--- config.mk ---
export PLATFORM = ihp-sg13g2
export DESIGN_NAME = shift_seq_counter
export DESIGN_NICKNAME = d
export VERILOG_FILES = /design/src/rtl/shift_seq_pkg.sv /design/src/rtl/shift_seq_legal.sv /design/src/rtl/shift_seq_counter.sv
export SDC_FILE = /design/constraint.sdc
export NUM_CORES = 1
export LEC_CHECK = 0
export BUFFER_PORTS_ARGS = -buffer_cell sg13g2_buf_2
export CORE_AREA = 18 18 81 84
export CTS_BUF_LIST = sg13g2_buf_2
export DETAILED_ROUTE_END_ITERATION = 6
export DIE_AREA = 0 0 99 102
export PLACE_DENSITY = 0.53
export SYNTH_ARGS = -nofsm -noshare
export SYNTH_HDL_FRONTEND = slang
export SYNTH_HIERARCHICAL = 1
export SYNTH_SLANG_ARGS = --single-unit
--- constraint.sdc ---
create_clock -name clk -period 0.8 [get_ports clk]
set_input_delay 0.04 -clock clk [delete_from_list [all_inputs] [get_ports clk]]
set_output_delay 0.04 -clock clk [all_outputs]
set_load 0.01 [all_outputs]
--- src/rtl/shift_seq_pkg.sv ---
// Shared definitions for the shift sequence counter.
// Holds the mode encodings and the home-state helper used by the counter
// and the legality checker.
package shift_seq_pkg;

  // Counter mode: twisted ring (period 2*W) or plain ring (period W).
  localparam logic MODE_JOHNSON = 1'b0;
  localparam logic MODE_RING    = 1'b1;

  // Home state for a mode, returned wide; callers truncate to their width.
  function automatic logic [31:0] home_state(input logic mode);
    return (mode == MODE_RING) ? 32'd1 : 32'd0;
  endfunction

endpackage

--- src/rtl/shift_seq_legal.sv ---
// Legality checker for the shift sequence counter state.
// Ports:
//   cnt   - current counter state
//   mode  - MODE_JOHNSON or MODE_RING
//   legal - 1 when cnt is a state reachable in that mode (combinational)
// Only instantiated when SHIFT_SEQ_SELF_CORRECT_EN is defined.
module shift_seq_legal
  import shift_seq_pkg::*;
#(
  parameter int unsigned WIDTH = 4
) (
  input  logic [WIDTH-1:0] cnt,
  input  logic             mode,
  output logic             legal
);

  logic [WIDTH-1:0] inv;
  logic             low_run;
  logic             high_run;
  logic             one_hot;

  // Johnson states are a run of ones at the bottom (0..01..1) or at the top
  // (1..10..0); a ring state has exactly one bit set.
  always_comb begin
    inv      = ~cnt;
    low_run  = ((cnt & (cnt + WIDTH'(1))) == '0);
    high_run = ((inv & (inv + WIDTH'(1))) == '0);
    one_hot  = (cnt != '0) && ((cnt & (cnt - WIDTH'(1))) == '0);
    legal    = (mode == MODE_RING) ? one_hot : (low_run | high_run);
  end

endmodule

--- src/rtl/shift_seq_counter.sv ---
// Johnson / ring shift counter with phase index and wrap pulse.
// Ports:
//   clk, rst    - rising-edge clock, asynchronous active-high reset
//   en_i        - advance one step this cycle
//   dir_i       - 0 shift toward MSB (up), 1 toward LSB (down)
//   mode_i      - 0 Johnson, 1 ring; a change re-homes the counter
//   load_i      - synchronous parallel load of load_val_i
//   cnt_o       - registered counter state
//   phase_o     - step index within the period
//   wrap_o      - one-cycle pulse after a step landing on phase 0
// Build option: define SHIFT_SEQ_SELF_CORRECT_EN to re-home illegal states
// on a step instead of shifting them.
module shift_seq_counter
  import shift_seq_pkg::*;
#(
  parameter int unsigned WIDTH = 4
) (
  input  logic                          clk,
  input  logic                          rst,
  input  logic                          en_i,
  input  logic                          dir_i,
  input  logic                          mode_i,
  input  logic                          load_i,
  input  logic [WIDTH-1:0]              load_val_i,
  output logic [WIDTH-1:0]              cnt_o,
  output logic [$clog2(2*WIDTH)-1:0]    phase_o,
  output logic                          wrap_o
);

  localparam int unsigned PW = $clog2(2 * WIDTH);
  // Last phase index of each period (P-1); P itself may not fit in PW bits.
  localparam logic [PW-1:0] LAST_J = PW'(2 * WIDTH - 1);
  localparam logic [PW-1:0] LAST_R = PW'(WIDTH - 1);

  logic             mode_q;
  logic             mode_d;
  logic [WIDTH-1:0] cnt_d;
  logic [PW-1:0]    phase_d;
  logic             wrap_d;
  logic [PW-1:0]    last;
  logic             fb;
  logic             illegal_c;

`ifdef SHIFT_SEQ_SELF_CORRECT_EN
  logic legal;

  shift_seq_legal #(.WIDTH(WIDTH)) u_legal (
    .cnt   (cnt_o),
    .mode  (mode_q),
    .legal (legal)
  );

  assign illegal_c = ~legal;
`else
  assign illegal_c = 1'b0;
`endif

  // Next state: load > mode change > step > hold.
  always_comb begin
    cnt_d   = cnt_o;
    phase_d = phase_o;
    wrap_d  = 1'b0;
    mode_d  = mode_q;
    fb      = 1'b0;
    last    = (mode_q == MODE_RING) ? LAST_R : LAST_J;

    if (load_i) begin
      cnt_d   = load_val_i;
      phase_d = '0;
    end else if (mode_i != mode_q) begin
      mode_d  = mode_i;
      cnt_d   = WIDTH'(home_state(mode_i));
      phase_d = '0;
    end else if (en_i) begin
      if (illegal_c) begin
        cnt_d   = WIDTH'(home_state(mode_q));
        phase_d = '0;
      end else begin
        if (!dir_i) begin
          fb      = (mode_q == MODE_RING) ? cnt_o[WIDTH-1] : ~cnt_o[WIDTH-1];
          cnt_d   = {cnt_o[WIDTH-2:0], fb};
          phase_d = (phase_o == last) ? '0 : phase_o + PW'(1);
        end else begin
          fb      = (mode_q == MODE_RING) ? cnt_o[0] : ~cnt_o[0];
          cnt_d   = {fb, cnt_o[WIDTH-1:1]};
          phase_d = (phase_o == '0) ? last : phase_o - PW'(1);
        end
        // An empty ring would rotate zeros forever; seed a single one.
        if ((mode_q == MODE_RING) && (cnt_o == '0)) begin
          cnt_d = dir_i ? {1'b1, {(WIDTH-1){1'b0}}} : WIDTH'(1);
        end
        wrap_d = (phase_d == '0);
      end
    end
  end

  // State and output registers.
  always_ff @(posedge clk or posedge rst) begin
    if (rst) begin
      cnt_o   <= '0;
      phase_o <= '0;
      wrap_o  <= 1'b0;
      mode_q  <= MODE_JOHNSON;
    end else begin
      cnt_o   <= cnt_d;
      phase_o <= phase_d;
      wrap_o  <= wrap_d;
      mode_q  <= mode_d;
    end
  end

endmodule

# After elaboration in Yosys (flattened, before gate mapping)
# Cells that the tools add are included.
[classes] reduce_logical=6 n_div=0 add_sub_neg=2 shift=0 n_lt_le_gt_ge=0 eq_ne=2 n_mul=0 n_bitwise=3 muxes=22
[op_table] op="$mux W3" count=10
[op_table] op="$mux W4" count=6
[op_table] op="$logic_not A3 Y1" count=2
[op_table] op="$mux W1" count=6
[op_table] op="$logic_not A4 Y1" count=1
[op_table] op="$add A3 B1 Y3 const B" count=1
[op_table] op="$eq A3 B3 Y1" count=1
[op_table] op="$not A1 Y1" count=3
[op_table] op="$reduce_bool A3 Y1" count=1
[op_table] op="$sub A3 B1 Y3 const B" count=1
[op_table] op="$reduce_and A2 Y1" count=1
[op_table] op="$logic_and A1 B1 Y1" count=1
[op_table] op="$ne A1 B1 Y1" count=1
[totals] memories=0 latchBits=0 mem_bits_ro=0 out_inout_bits=8 wordCells=39 ff_bits=9 ram_bits=0

# Depth between registers and ports, before layout
# Gate-level depths: netlist (run 1).
[logic_depth] word_depth=11 ltp_mapped=5

# Least setup slack after synthesis (run 1)
# Ideal clock, no wire load.
[synth_path] kind="reg-to-reg" start="reg phase_o[1]" end="reg phase_o[2]" n_path_buf=0 period_less_slack_ns=0.765 setup_ns=0.124 t_arrival_ns=0.641 t_required_ns=0.676 stages_incl_launch_ff=5 setup_slack_ns=0.035 path_cell_list="dfrbpq_1 > nand2b_1 > or4_1 > and3_1 > a21oi_1"
[synth_via] elab_chain_cells=9 word_cells_on_any_way=13
[synth_rtl] element="from (decl)" line="shift_seq_counter.sv:26" source="output logic [$clog2(2*WIDTH)-1:0] phase_o,"
[synth_rtl] element="from (signal assigned)" line="shift_seq_counter.sv:106" source="phase_o <= phase_d;"
[synth_rtl] element="$add A3 B1 Y3, or another cell as far along" line="shift_seq_counter.sv:82" source="phase_d = (phase_o == last) ? '0 : phase_o + PW'(1);"
[synth_rtl] element="$mux W3 (on tied branches)" line="shift_seq_counter.sv:82, shift_seq_counter.sv:86"
[synth_rtl] element="$mux W3 (*)" line="shift_seq_counter.sv:79" source="if (!dir_i) begin"
[synth_rtl] element="$mux W3 (*)" line="shift_seq_counter.sv:74" source="end else if (en_i) begin"
[synth_rtl] element="$mux W3 (*)" line="shift_seq_counter.sv:70" source="end else if (mode_i != mode_q) begin"
[synth_rtl] element="$mux W3 (*)" line="shift_seq_counter.sv:67" source="if (load_i) begin"
[synth_rtl] element="$mux W3 (*)" line="shift_seq_counter.sv:74"
[synth_rtl] element="$mux W3 (*)" line="shift_seq_counter.sv:70"
[synth_rtl] element="$mux W3 (*)" line="shift_seq_counter.sv:67"
# Mark *: on every way between the ends. The rest lies on a longest branch, timed or not. The select of a mux whose other input is x is not followed.
# A chain may end at the register's enable or synchronous reset.

# Worst setup path in the final report (run 1)
[layout_path] start="reg mode_q" end="reg wrap_o"
[layout_via] elab_chain_cells=11 word_cells_on_any_way=13
[layout_rtl] element="from (decl)" line="shift_seq_counter.sv:35" source="logic mode_q;"
[layout_rtl] element="from (signal assigned)" line="shift_seq_counter.sv:108" source="mode_q <= mode_d;"
[layout_rtl] element="$mux W3" line="shift_seq_counter.sv:65" source="last = (mode_q == MODE_RING) ? LAST_R : LAST_J;"
[layout_rtl] element="$eq A3 B3 Y1" line="shift_seq_counter.sv:82"
[layout_rtl] element="$mux W3" line="shift_seq_counter.sv:82"
[layout_rtl] element="$mux W3" line="shift_seq_counter.sv:79"
[layout_rtl] element="$mux W3" line="shift_seq_counter.sv:74"
[layout_rtl] element="$mux W3" line="shift_seq_counter.sv:70"
[layout_rtl] element="$mux W3" line="shift_seq_counter.sv:67"
[layout_rtl] element="$logic_not A3 Y1" line="shift_seq_counter.sv:92" source="wrap_d = (phase_d == '0);"
[layout_rtl] element="$mux W1" line="shift_seq_counter.sv:74"
[layout_rtl] element="$mux W1 (*)" line="shift_seq_counter.sv:70"
[layout_rtl] element="$mux W1 (*)" line="shift_seq_counter.sv:67"
[layout_rtl] element="via wrap_d" line="shift_seq_counter.sv:39" source="logic wrap_d;"
[layout_rtl] element="to (signal assigned)" line="shift_seq_counter.sv:107" source="wrap_o <= wrap_d;"
[layout_rtl] element="to (decl)" line="shift_seq_counter.sv:27" source="output logic wrap_o"
# The timed path passes the listed nets; every way through them passes the cells marked *. The select of a mux whose other input is x is not followed.

==> key figures, run 1 <==
GRT
  • First-pass GRT wire length: about 3.7 mm
  • GR Util All Layers: between 3 and 4%
  • Vias in the first global route: 596
  • Largest net degree at the start of global routing: 9
  • Initial antenna violation count: 0
  • Grt total ovfl: 0

Power
  • Leak: 168 nW
  • Pwr Density: around 790 mW/mm^2
  • Worst vdd ir: around 0.01 V

STA
  • Worst-Margin Slew: about 160 ps
  • Clock skew: 12.0 ps
  • Final period util: 102%
  • F_max: between 1000 and 1500 MHz
  • Min Tclk post-route: roughly 800 ps
  • Final setup violation count: 3
  • Hold_ws: about 31 ps
  • Slew margin rel.: a little over nine tenths
  • Max-fanout violation count: 0
  • PnR worst setup slack: -17.8 ps
  • Final count of hold timing violations: 0
  • RSZ-0062 raised after global routing: yes
  • Pins Over Slew Limit: 0

Worst setup path
  • Worst reg2reg path endpoint: wrap_o
  • Critical Path RT: 840 ps
  • Crit path to: wrap_o
  • Crit-path slowest cell: dfrbpq_2
  • Crit path DAT: around 860 ps
  • Critical path origin: mode_q
  • Maximum fanout along the worst path: 5
  • Worst-path cell chain: xor2_1 > nor2_1 > and4_1
  • Setup slack, reg-to-reg: -20 ps
  • FF-to-FF Start: mode_q
  • Reg2reg path depth: 3
  • Endpoint class of the critical path: register
  • WS Path Type: register to register
  • Crit start category: register
  • Critical Path Max Stage Delay: ~230 ps

Floorplan
  • Die footprint: around 0.01 sq mm
  • Core Region: around 0.004 sq mm
  • FP Rows: 17
  • Starting density of the core: a little over a quarter
  • Tap Count: 0
  • Die W: approximately 99 um
  • Die height: between 100 and 150 um
  • IO Pins: 18

Placed design
  • Routability cong.: about 0.52
  • Worst slack, placed: -23.7 ps
  • Detailed Place HPWL: approximately 1.8 mm
  • Placed inst area: ~0.0013 sq mm
  • Post-Place Cells: 98
  • Port Buffers: 17

Detailed routing
  • Remaining DRCs: 0
  • Antenna Nets Post-Route: 0
  • Via density: between 5 and 6
  • Wire length per cell: between 20 and 25 um
  • DR pass1 iterations: 4
  • Iteration-0 DRC Markers: 25
  • Via count: around 560
  • Final WL: 2.24 mm

Clock network
  • CTS hold repair buffers: 0
  • TritonCTS Buffers: 3
  • Worst-skew pair later-pin latency: 160 ps
  • CTS sink count: 9
  • CTS tree: done
  • Worst-path clk slew: 60 ps
  • CTS root buffer: buf_2
  • Max clock buf depth: 2
  • Total number of H-tree levels: 1

Status
  • Status: finished with violations
  • Violated checks: negative setup slack

Logic synthesis
  • Mapped Nets: 84
  • Yosys warning total: 3
  • Cells after Synth: 74
  • Synth cell types: 24
  • Sequential-to-total area share from yosys stat: between 40% and 50%
  • Cell Area, Synth: 0.00109 sq mm
  • Synthesis-stage register bit count: 9
  • Mapped Avg Cell Area: approximately 15 sq um

Final layout
  • Fin util: between 30% and 40%
  • Fin cells: 102
  • Antenna diodes: 0
  • Share of layout cells above drive strength 1: approximately a third
  • Most frequent cells in the layout: 21 x buf_2, 12 x o21ai_1, 9 x nand2_1, 7 x buf_1, 6 x nor2_1
  • Design area: 0.00136 sq mm
  • Synth-to-Final Area Change: 24.5%
  • Layout net count: roughly 110
  • Most common cell after layout, fill and taps aside: buf_2

Job
  • Max Cap Viol: 0

Hold path
  • Hold Path Class: primary input to register
  • Hold_sp: load_val_i[2]
-- registers in the layout (all words and copies together) (netlist names) --
name	cells
wrap_o	1
phase_o	3
cnt_o	4
mode_q	1
-- stage by stage --
step           setup TNS, ps  power (mW)
2_1_floorplan              0       0.805
3_3_place_gp           -6.20       0.874
3_5_place_dp           -23.7       0.876
4_1_cts                    0        1.06
5_1_grt                 -188        1.12
6_report               -19.5        1.07
-- synthesized netlist by cell type --
| master | count | area, sq um |
|---|---|---|
| dfrbpq_1 | 9 | 441 |
| nor2_2 | 1 | 10.9 |
| nand3_1 | 2 | 18.1 |
| nand2b_1 | 1 | 9.07 |
| nor2_1 | 6 | 43.5 |
| or4_1 | 1 | 14.5 |
| buf_8 | 2 | 47.2 |
| a22oi_1 | 1 | 10.8 |
| inv_1 | 4 | 21.8 |
| nand3b_1 | 1 | 12.7 |
| nor2b_1 | 4 | 36.3 |
| or2_1 | 2 | 18.1 |
| buf_1 | 1 | 7.26 |
| nor3_1 | 2 | 18.1 |
| and4_1 | 1 | 14.5 |
| xor2_1 | 3 | 43.5 |
| o21ai_1 | 12 | 109 |
| mux2_1 | 2 | 36.3 |
| a21oi_1 | 5 | 45.4 |
| nand2_1 | 9 | 65.3 |
| or3_1 | 2 | 25.4 |
| xnor2_1 | 1 | 14.5 |
| and3_1 | 1 | 12.7 |
| a221oi_1 | 1 | 14.5 |
-- critical path, delay by kind of cell (launching register included) --
family	cells	cell delay, ps
AND/OR/NAND/NOR	2	320
flip-flops	1	230
XOR/XNOR	1	140
-- layer usage --
metal   global-route usage, %  wire length, um  up-vias
Metal3                   5.87              990        6
Metal4                      0               10        0
Metal2                   7.95             1240      230
Metal5                      0                0        -
Metal1                      -                -      319
-- power breakdown --
group	internal, mW	switching, mW
logic	0.111	0.101
registers	0.649	0.0327
clock network	0.0784	0.102
total	0.838	0.236
-- cell families after synthesis --
kind of cell,after synthesis,share of synthesized area (%)
compound gates,19,16.5
flops,9,40.4
buf+inv,7,6.99
simple gates,33,27.5
xor+xnor,4,5.32
mux,2,3.33
-- layout make-up --
type,count,area (sq um)
clock buffer,3,27.2
timing repair buffer,27,261
clock inverter,1,5.44
inverter,4,21.8
multi-input combinational,58,593
sequential,9,448
fill,284,2650
-- worst min-delay path by stage --
stage,endpoint,slack [ps],depth (start not counted)
2_1_floorplan,mode_q,110,1
3_3_place_gp,cnt_o[2],210,3
3_5_place_dp,cnt_o[2],210,3
4_1_cts,cnt_o[2],30,3
5_1_grt,cnt_o[2],30,3
6_report,cnt_o[2],30,3
-- what timing repair did --
action / CTS / global route
resized for setup: 3 / 9
gates cloned: 0 / 0
pin swaps: 0 / 4
setup endpoints to repair: 3 / 7
setup buffers: 0 / 0
Note: power is estimated with default switching activity, not from simulation.
==> run 2: changes to the inputs <==
GPL_TIMING_DRIVEN = 0   (was not set)
==> key figures, run 2 (same netlist as run 1, synthesis figures left out) <==
Floorplan
  • Die W: 99 um (unchanged)
  • Tap Count: 0 (unchanged)
  • IO Pins: 18 (unchanged)
  • Die footprint: 0.0101 sq mm (unchanged)
  • Starting density of the core: 27.2% (unchanged)
  • Die height: 102 um (unchanged)
  • Core Region: 0.00401 sq mm (unchanged)
  • FP Rows: 17 (unchanged)

STA
  • Final setup violation count: 5 (+2)
  • Pins Over Slew Limit: 0 (unchanged)
  • RSZ-0062 raised after global routing: yes
  • Clock skew: 6.35 ps (-5.64 ps)
  • Final period util: 105% (+2.9 points)
  • F_max: 1190 MHz (-2.8%)
  • Slew margin rel.: 90.1% (-3.6 points)
  • Max-fanout violation count: 0 (unchanged)
  • Final count of hold timing violations: 0 (unchanged)
  • Worst-Margin Slew: 247 ps (+89.6 ps)
  • Hold_ws: 41.3 ps (+9.83 ps)
  • PnR worst setup slack: -41.1 ps (-23.3 ps)
  • Min Tclk post-route: 841 ps (+23.3 ps)

Worst setup path
  • Crit path to: cnt_o[0]
  • Worst reg2reg path endpoint: cnt_o[0]
  • WS Path Type: register to register
  • Worst-path cell chain: buf_2 > xor2_1 > nor3_1 > or2_1 > o21ai_1
  • Maximum fanout along the worst path: 3 (-2)
  • CP Depth: 5 (+2)
  • CP top delay family: flip-flops
  • Critical path origin: mode_q
  • Critical Path Max Stage Delay: 210 ps (-20 ps)
  • WP buf/inv: 1 (+1)
  • Crit start category: register
  • Crit path DAT: 880 ps (+20 ps)
  • Critical Path RT: 840 ps (about the same)
  • Endpoint class of the critical path: register
  • FF-to-FF Start: mode_q
  • Setup slack, reg-to-reg: -40 ps (-20 ps)
  • Reg2reg path depth: 5 (+2)
  • Crit-path slowest cell: dfrbpq_2

Clock network
  • Worst-skew pair later-pin latency: 160 ps (about the same)
  • CTS root buffer: buf_2
  • Total number of H-tree levels: 1 (unchanged)
  • CTS sink count: 9 (unchanged)
  • TritonCTS Buffers: 3 (unchanged)
  • CTS hold repair buffers: 0 (unchanged)
  • Worst-path clk slew: 60 ps (about the same)
  • Max clock buf depth: 2 (unchanged)
  • CTS tree: done

Final layout
  • # fillers: 277 (-2.5%)
  • Fin util: 34.8% (+1.0 points)
  • Multi-input gate area: 599 sq um (+0.92%)
  • Antenna diodes: 0 (unchanged)
  • Top reg by flops: cnt_o
  • Synth-to-Final Area Change: 28.1%
  • Share of layout cells above drive strength 1: 32.4% (+0.98 points)
  • Flip-flop count of the largest register after layout: 4 (unchanged)
  • Seq. cell area: 445 sq um (-0.81%)
  • Regs by FF count: cnt_o: 4 flops, phase_o: 3 flops
  • Layout net count: 113 (unchanged)
  • Most common cell after layout, fill and taps aside: buf_2
  • Most frequent cells in the layout: 21 x buf_2, 12 x o21ai_1, 9 x nand2_1, 7 x dfrbpq_1, 6 x buf_1

Power
  • Pwr Density: 784 mW/mm^2 (-0.92%)
  • Design Power: 1.09 mW (+2.0%)
  • Worst vdd ir: 0.00531 V (-46%)
  • Leak: 168 nW (about the same)

Detailed routing
  • Via count: 553 (-0.36%)
  • Remaining DRCs: 0 (unchanged)
  • Via density: 5.42 (-0.36%)
  • Antenna Nets Post-Route: 0 (unchanged)
  • Wire length per cell: 22.9 um (+4.3%)
  • Final WL: 2.34 mm (+4.3%)
  • DRT Metal2 WL: 1.24 mm (+0.32%)
  • DR pass1 iterations: 4 (unchanged)
  • Wire length on Metal4: 15 um (+50%)
  • Iteration-0 DRC Markers: 61 (+140%)
  • Metal3 wire len: 1.08 mm (+9.1%)

Placed design
  • Routability cong.: 0.493 (-5.4%)
  • Port Buffers: 17 (unchanged)
  • Detailed Place HPWL: 1.78 mm (-1.1%)

GRT
  • Grt total ovfl: 0 (unchanged)
  • Initial antenna violation count: 0 (unchanged)
  • GR Util All Layers: 3.53% (+0.11 points)
  • First-pass GRT wire length: 3.74 mm (+0.59%)
  • Largest net degree at the start of global routing: 9 (unchanged)
  • Vias in the first global route: 577 (-3.2%)

Hold path
  • Hold Path Class: primary input to register
  • Hold depth: 3 (unchanged)
  • Hold_sp: load_val_i[1]

Status
  • Violated checks: negative setup slack
  • Status: finished with violations

Job
  • Max Cap Viol: 0 (unchanged)
run 2: cell count changes in the layout (fill, tap and decap cells not counted):
cell and change:
nor2_1 -3, nor2_2 +3, dfrbpq_1 +2, dfrbpq_2 -2, a21oi_1 +1, a21oi_2 -1
buf_1 -1, buf_16 +1
run 2: layer usage:
metal / up-vias / share of wire, % / track usage (%)
Metal3: 2 / 46 / 5.91
Metal4: 0 / 0.64 / 0
Metal1: 316 / - / -
Metal2: 235 / 53 / 8.42
Metal5: - / 0 / 0
run 2: tightest hold or removal path: cells and delay by family:
kind,cells,cell delay [ps]
buf+inv,1,60
compound gates,1,40
simple gates,1,30
run 2: report_power, final:
group / internal, mW / switching [mW]
clock network: 0.0786 / 0.109
logic: 0.124 / 0.107
registers: 0.646 / 0.0308
total: 0.848 / 0.246
run 2: final cells by class:
class	count	area share, %
Buffer	3	3.90
Clock buffer	3	1.95
Clock inverter	1	0.390
Inverter	4	1.56
Multi-Input combinational cell	58	42.9
Sequential cell	9	31.8
Timing Repair Buffer	24	17.5
run 2: worst min path at each step:
stage                    end
floorplan             mode_q
global placement    cnt_o[2]
detailed placement  cnt_o[0]
CTS                 cnt_o[1]
global route        cnt_o[3]
finish              cnt_o[1]
run 2: stage by stage:
step / setup WS, ps / area (sq um) / instances / setup TNS [ps]
4_1_cts: -39.2 / 1360 / 101 / -127
3_3_place_gp: -34.4 / 1240 / 91 / -34.4
2_1_floorplan: 35.4 / 1090 / 74 / 0
5_1_grt: -99.5 / 1400 / 102 / -468
6_report: -41.1 / 1400 / 102 / -99.1
3_5_place_dp: -168 / 1280 / 96 / -452
run 2: timing repair:
action,in CTS,in global routing
setup buffers,1,1
setup endpoints to repair,3,8
pin swaps,5,3
gates resized for setup,6,7
==> run 3: changes to the inputs <==
CTS_CLUSTER_DIAMETER = 100   (was not set)
SETUP_SLACK_MARGIN = 0.2   (was not set)
==> key figures, run 3 (same netlist as run 1, synthesis figures left out) <==
STA
  • Min Tclk post-route: 873 ps (+31.5 ps)
  • RSZ-0062 raised after global routing: yes
  • F_max: 1150 MHz (-3.6%)
  • Max-fanout violation count: 0 (unchanged)
  • PnR worst setup slack: -72.6 ps (-31.5 ps)
  • Final setup violation count: 8 (+3)
  • Worst-Margin Slew: 241 ps (-6.24 ps)
  • Final count of hold timing violations: 0 (unchanged)
  • Final TNS setup: -327 ps (-227 ps)
  • Clock skew: 3.43 ps (-2.92 ps)
  • Final period util: 109% (+3.9 points)
  • Hold_ws: 39.8 ps (-1.51 ps)
  • Pins Over Slew Limit: 0 (unchanged)
  • Slew margin rel.: 90.4% (+0.25 points)

Worst setup path
  • WS Path Type: register to register
  • Crit path DAT: 910 ps (+30 ps)
  • Setup slack, reg-to-reg: -70 ps (-30 ps)
  • Critical Path RT: 840 ps (about the same)
  • Crit path to: cnt_o[2]
  • Critical path origin: mode_q
  • Endpoint class of the critical path: register
  • Maximum fanout along the worst path: 4 (+1)
  • Crit start category: register
  • Reg2reg path depth: 5 (unchanged)
  • FF-to-FF Start: mode_q
  • Worst reg2reg path endpoint: cnt_o[2]

Clock network
  • Total number of H-tree levels: 1 (unchanged)
  • Worst-skew pair later-pin latency: 160 ps (about the same)
  • TritonCTS Buffers: 3 (unchanged)
  • CTS sink count: 9 (unchanged)
  • CTS root buffer: buf_2
  • CTS tree: done
  • Max clock buf depth: 2 (unchanged)
  • CTS hold repair buffers: 0 (unchanged)
  • Worst-path clk slew: 60 ps (about the same)

Detailed routing
  • Wire length per cell: 21.6 um (-5.8%)
  • Iteration-0 DRC Markers: 43 (-30%)
  • Antenna Nets Post-Route: 0 (unchanged)
  • Via count: 573 (+3.6%)
  • DR pass1 iterations: 4 (unchanged)
  • Final WL: 2.27 mm (-3.0%)
  • Remaining DRCs: 0 (unchanged)
  • Via density: 5.46 (+0.66%)

Final layout
  • Antenna diodes: 0 (unchanged)
  • Most common cell after layout, fill and taps aside: buf_2
  • Flip-flop count of the largest register after layout: 4 (unchanged)
  • Layout net count: 116 (+2.7%)
  • Share of layout cells above drive strength 1: 34.3% (+1.9 points)
  • # fillers: 286 (+3.2%)
  • Synth-to-Final Area Change: 29.8%
  • Top reg by flops: cnt_o
  • Most frequent cells in the layout: 21 x buf_2, 12 x o21ai_1, 9 x nand2_1, 9 x buf_1, 7 x dfrbpq_2
  • Fin cells: 105 (+2.9%)
  • Regs by FF count: cnt_o: 4 flops, phase_o: 3 flops

Placed design
  • Routability cong.: 0.507 (+2.7%)
  • Port Buffers: 17 (unchanged)
  • Detailed Place HPWL: 1.76 mm (-1.2%)
  • Post-Place Cells: 96 (unchanged)

Status
  • Violated checks: negative setup slack
  • Status: finished with violations

Floorplan
  • Core Region: 0.00401 sq mm (unchanged)
  • Die footprint: 0.0101 sq mm (unchanged)
  • Starting density of the core: 27.2% (unchanged)
  • Die height: 102 um (unchanged)
  • FP Rows: 17 (unchanged)
  • Tap Count: 0 (unchanged)
  • Die W: 99 um (unchanged)
  • IO Pins: 18 (unchanged)

Power
  • Pwr Density: 778 mW/mm^2 (-0.76%)
  • Design Power: 1.10 mW (+0.53%)
  • Leak: 165 nW (-1.6%)
  • Worst vdd ir: 0.00400 V (-25%)

GRT
  • Grt total ovfl: 0 (unchanged)
  • GR Util All Layers: 3.41% (-0.11 points)
  • Initial antenna violation count: 0 (unchanged)
  • First-pass GRT wire length: 3.74 mm (-0.21%)
  • Largest net degree at the start of global routing: 9 (unchanged)
  • Vias in the first global route: 577 (unchanged)

Job
  • Max Cap Viol: 0 (unchanged)

Hold path
  • Hold Path Class: primary input to register
[run 3: cell types whose count changed in the layout (fill, tap and decap cells not counted)]
cell	change
a21oi_1	+1
a21oi_2	-1
buf_1	+3
dfrbpq_1	-5
dfrbpq_2	+5
nor3_1	+1
nor3_2	-1
[run 3: critical path: stages (launching register included)]
cell,delay (ps)
dfrbpq_2,210
buf_2,80
xor2_1,120
buf_1,90
or2_2,160
o21ai_1,90
[run 3: worst min path at each step]
| stage | startpoint | to | slack (ps) | cells past startpoint |
|---|---|---|---|---|
| detailed placement | load_val_i[0] | cnt_o[0] | 210 | 3 |
| floorplan | load_i | mode_q | 110 | 1 |
| finish | load_val_i[1] | cnt_o[1] | 40 | 3 |
| global placement | load_val_i[1] | cnt_o[1] | 210 | 3 |
| CTS | load_val_i[1] | cnt_o[1] | 40 | 3 |
| global route | load_val_i[3] | cnt_o[3] | 50 | 3 |
[run 3: cell type report]
| class | count | area [sq um] | share of cell area [%] |
|---|---|---|---|
| Sequential cell | 9 | 454 | 32.1 |
| Clock inverter | 1 | 5.44 | 0.385 |
| Multi-Input combinational cell | 58 | 586 | 41.4 |
| Timing Repair Buffer | 27 | 267 | 18.8 |
| Clock buffer | 3 | 27.2 | 1.92 |
| Buffer | 3 | 54.4 | 3.85 |
| Inverter | 4 | 21.8 | 1.54 |
[run 3: per-layer routing]
layer | wire length [um] | vias to the layer above | global-route usage [%]
Metal3 | 1140 | 4 | 5.83
Metal5 | 0 | - | 0
Metal4 | 7 | 0 | 0
Metal2 | 1120 | 245 | 7.99
Metal1 | - | 324 | -
[run 3: timing repair]
| action | 4_1_cts | 5_1_grt |
|---|---|---|
| endpoints found under the setup margin | 9 | 11 |
| pin swaps | 8 | 5 |
| resized for setup | 5 | 4 |
| setup buffers | 3 | 2 |
[run 3: stage by stage]
stage | cell area, sq um | util [%] | setup slack, ps
floorplan | 1100 | - | 66.6
global placement | 1260 | 31.4 | 22.9
detailed placement | 1300 | 32.3 | -114
CTS | 1390 | 34.7 | -58.8
global route | 1420 | 35.3 | -151
finish | 1420 | 35.3 | -72.6
[run 3: power by group]
group          internal, mW  total, mW  switching [mW]
clock                0.0784      0.181           0.103
sequential            0.653      0.684          0.0307
combinational         0.128      0.235           0.107
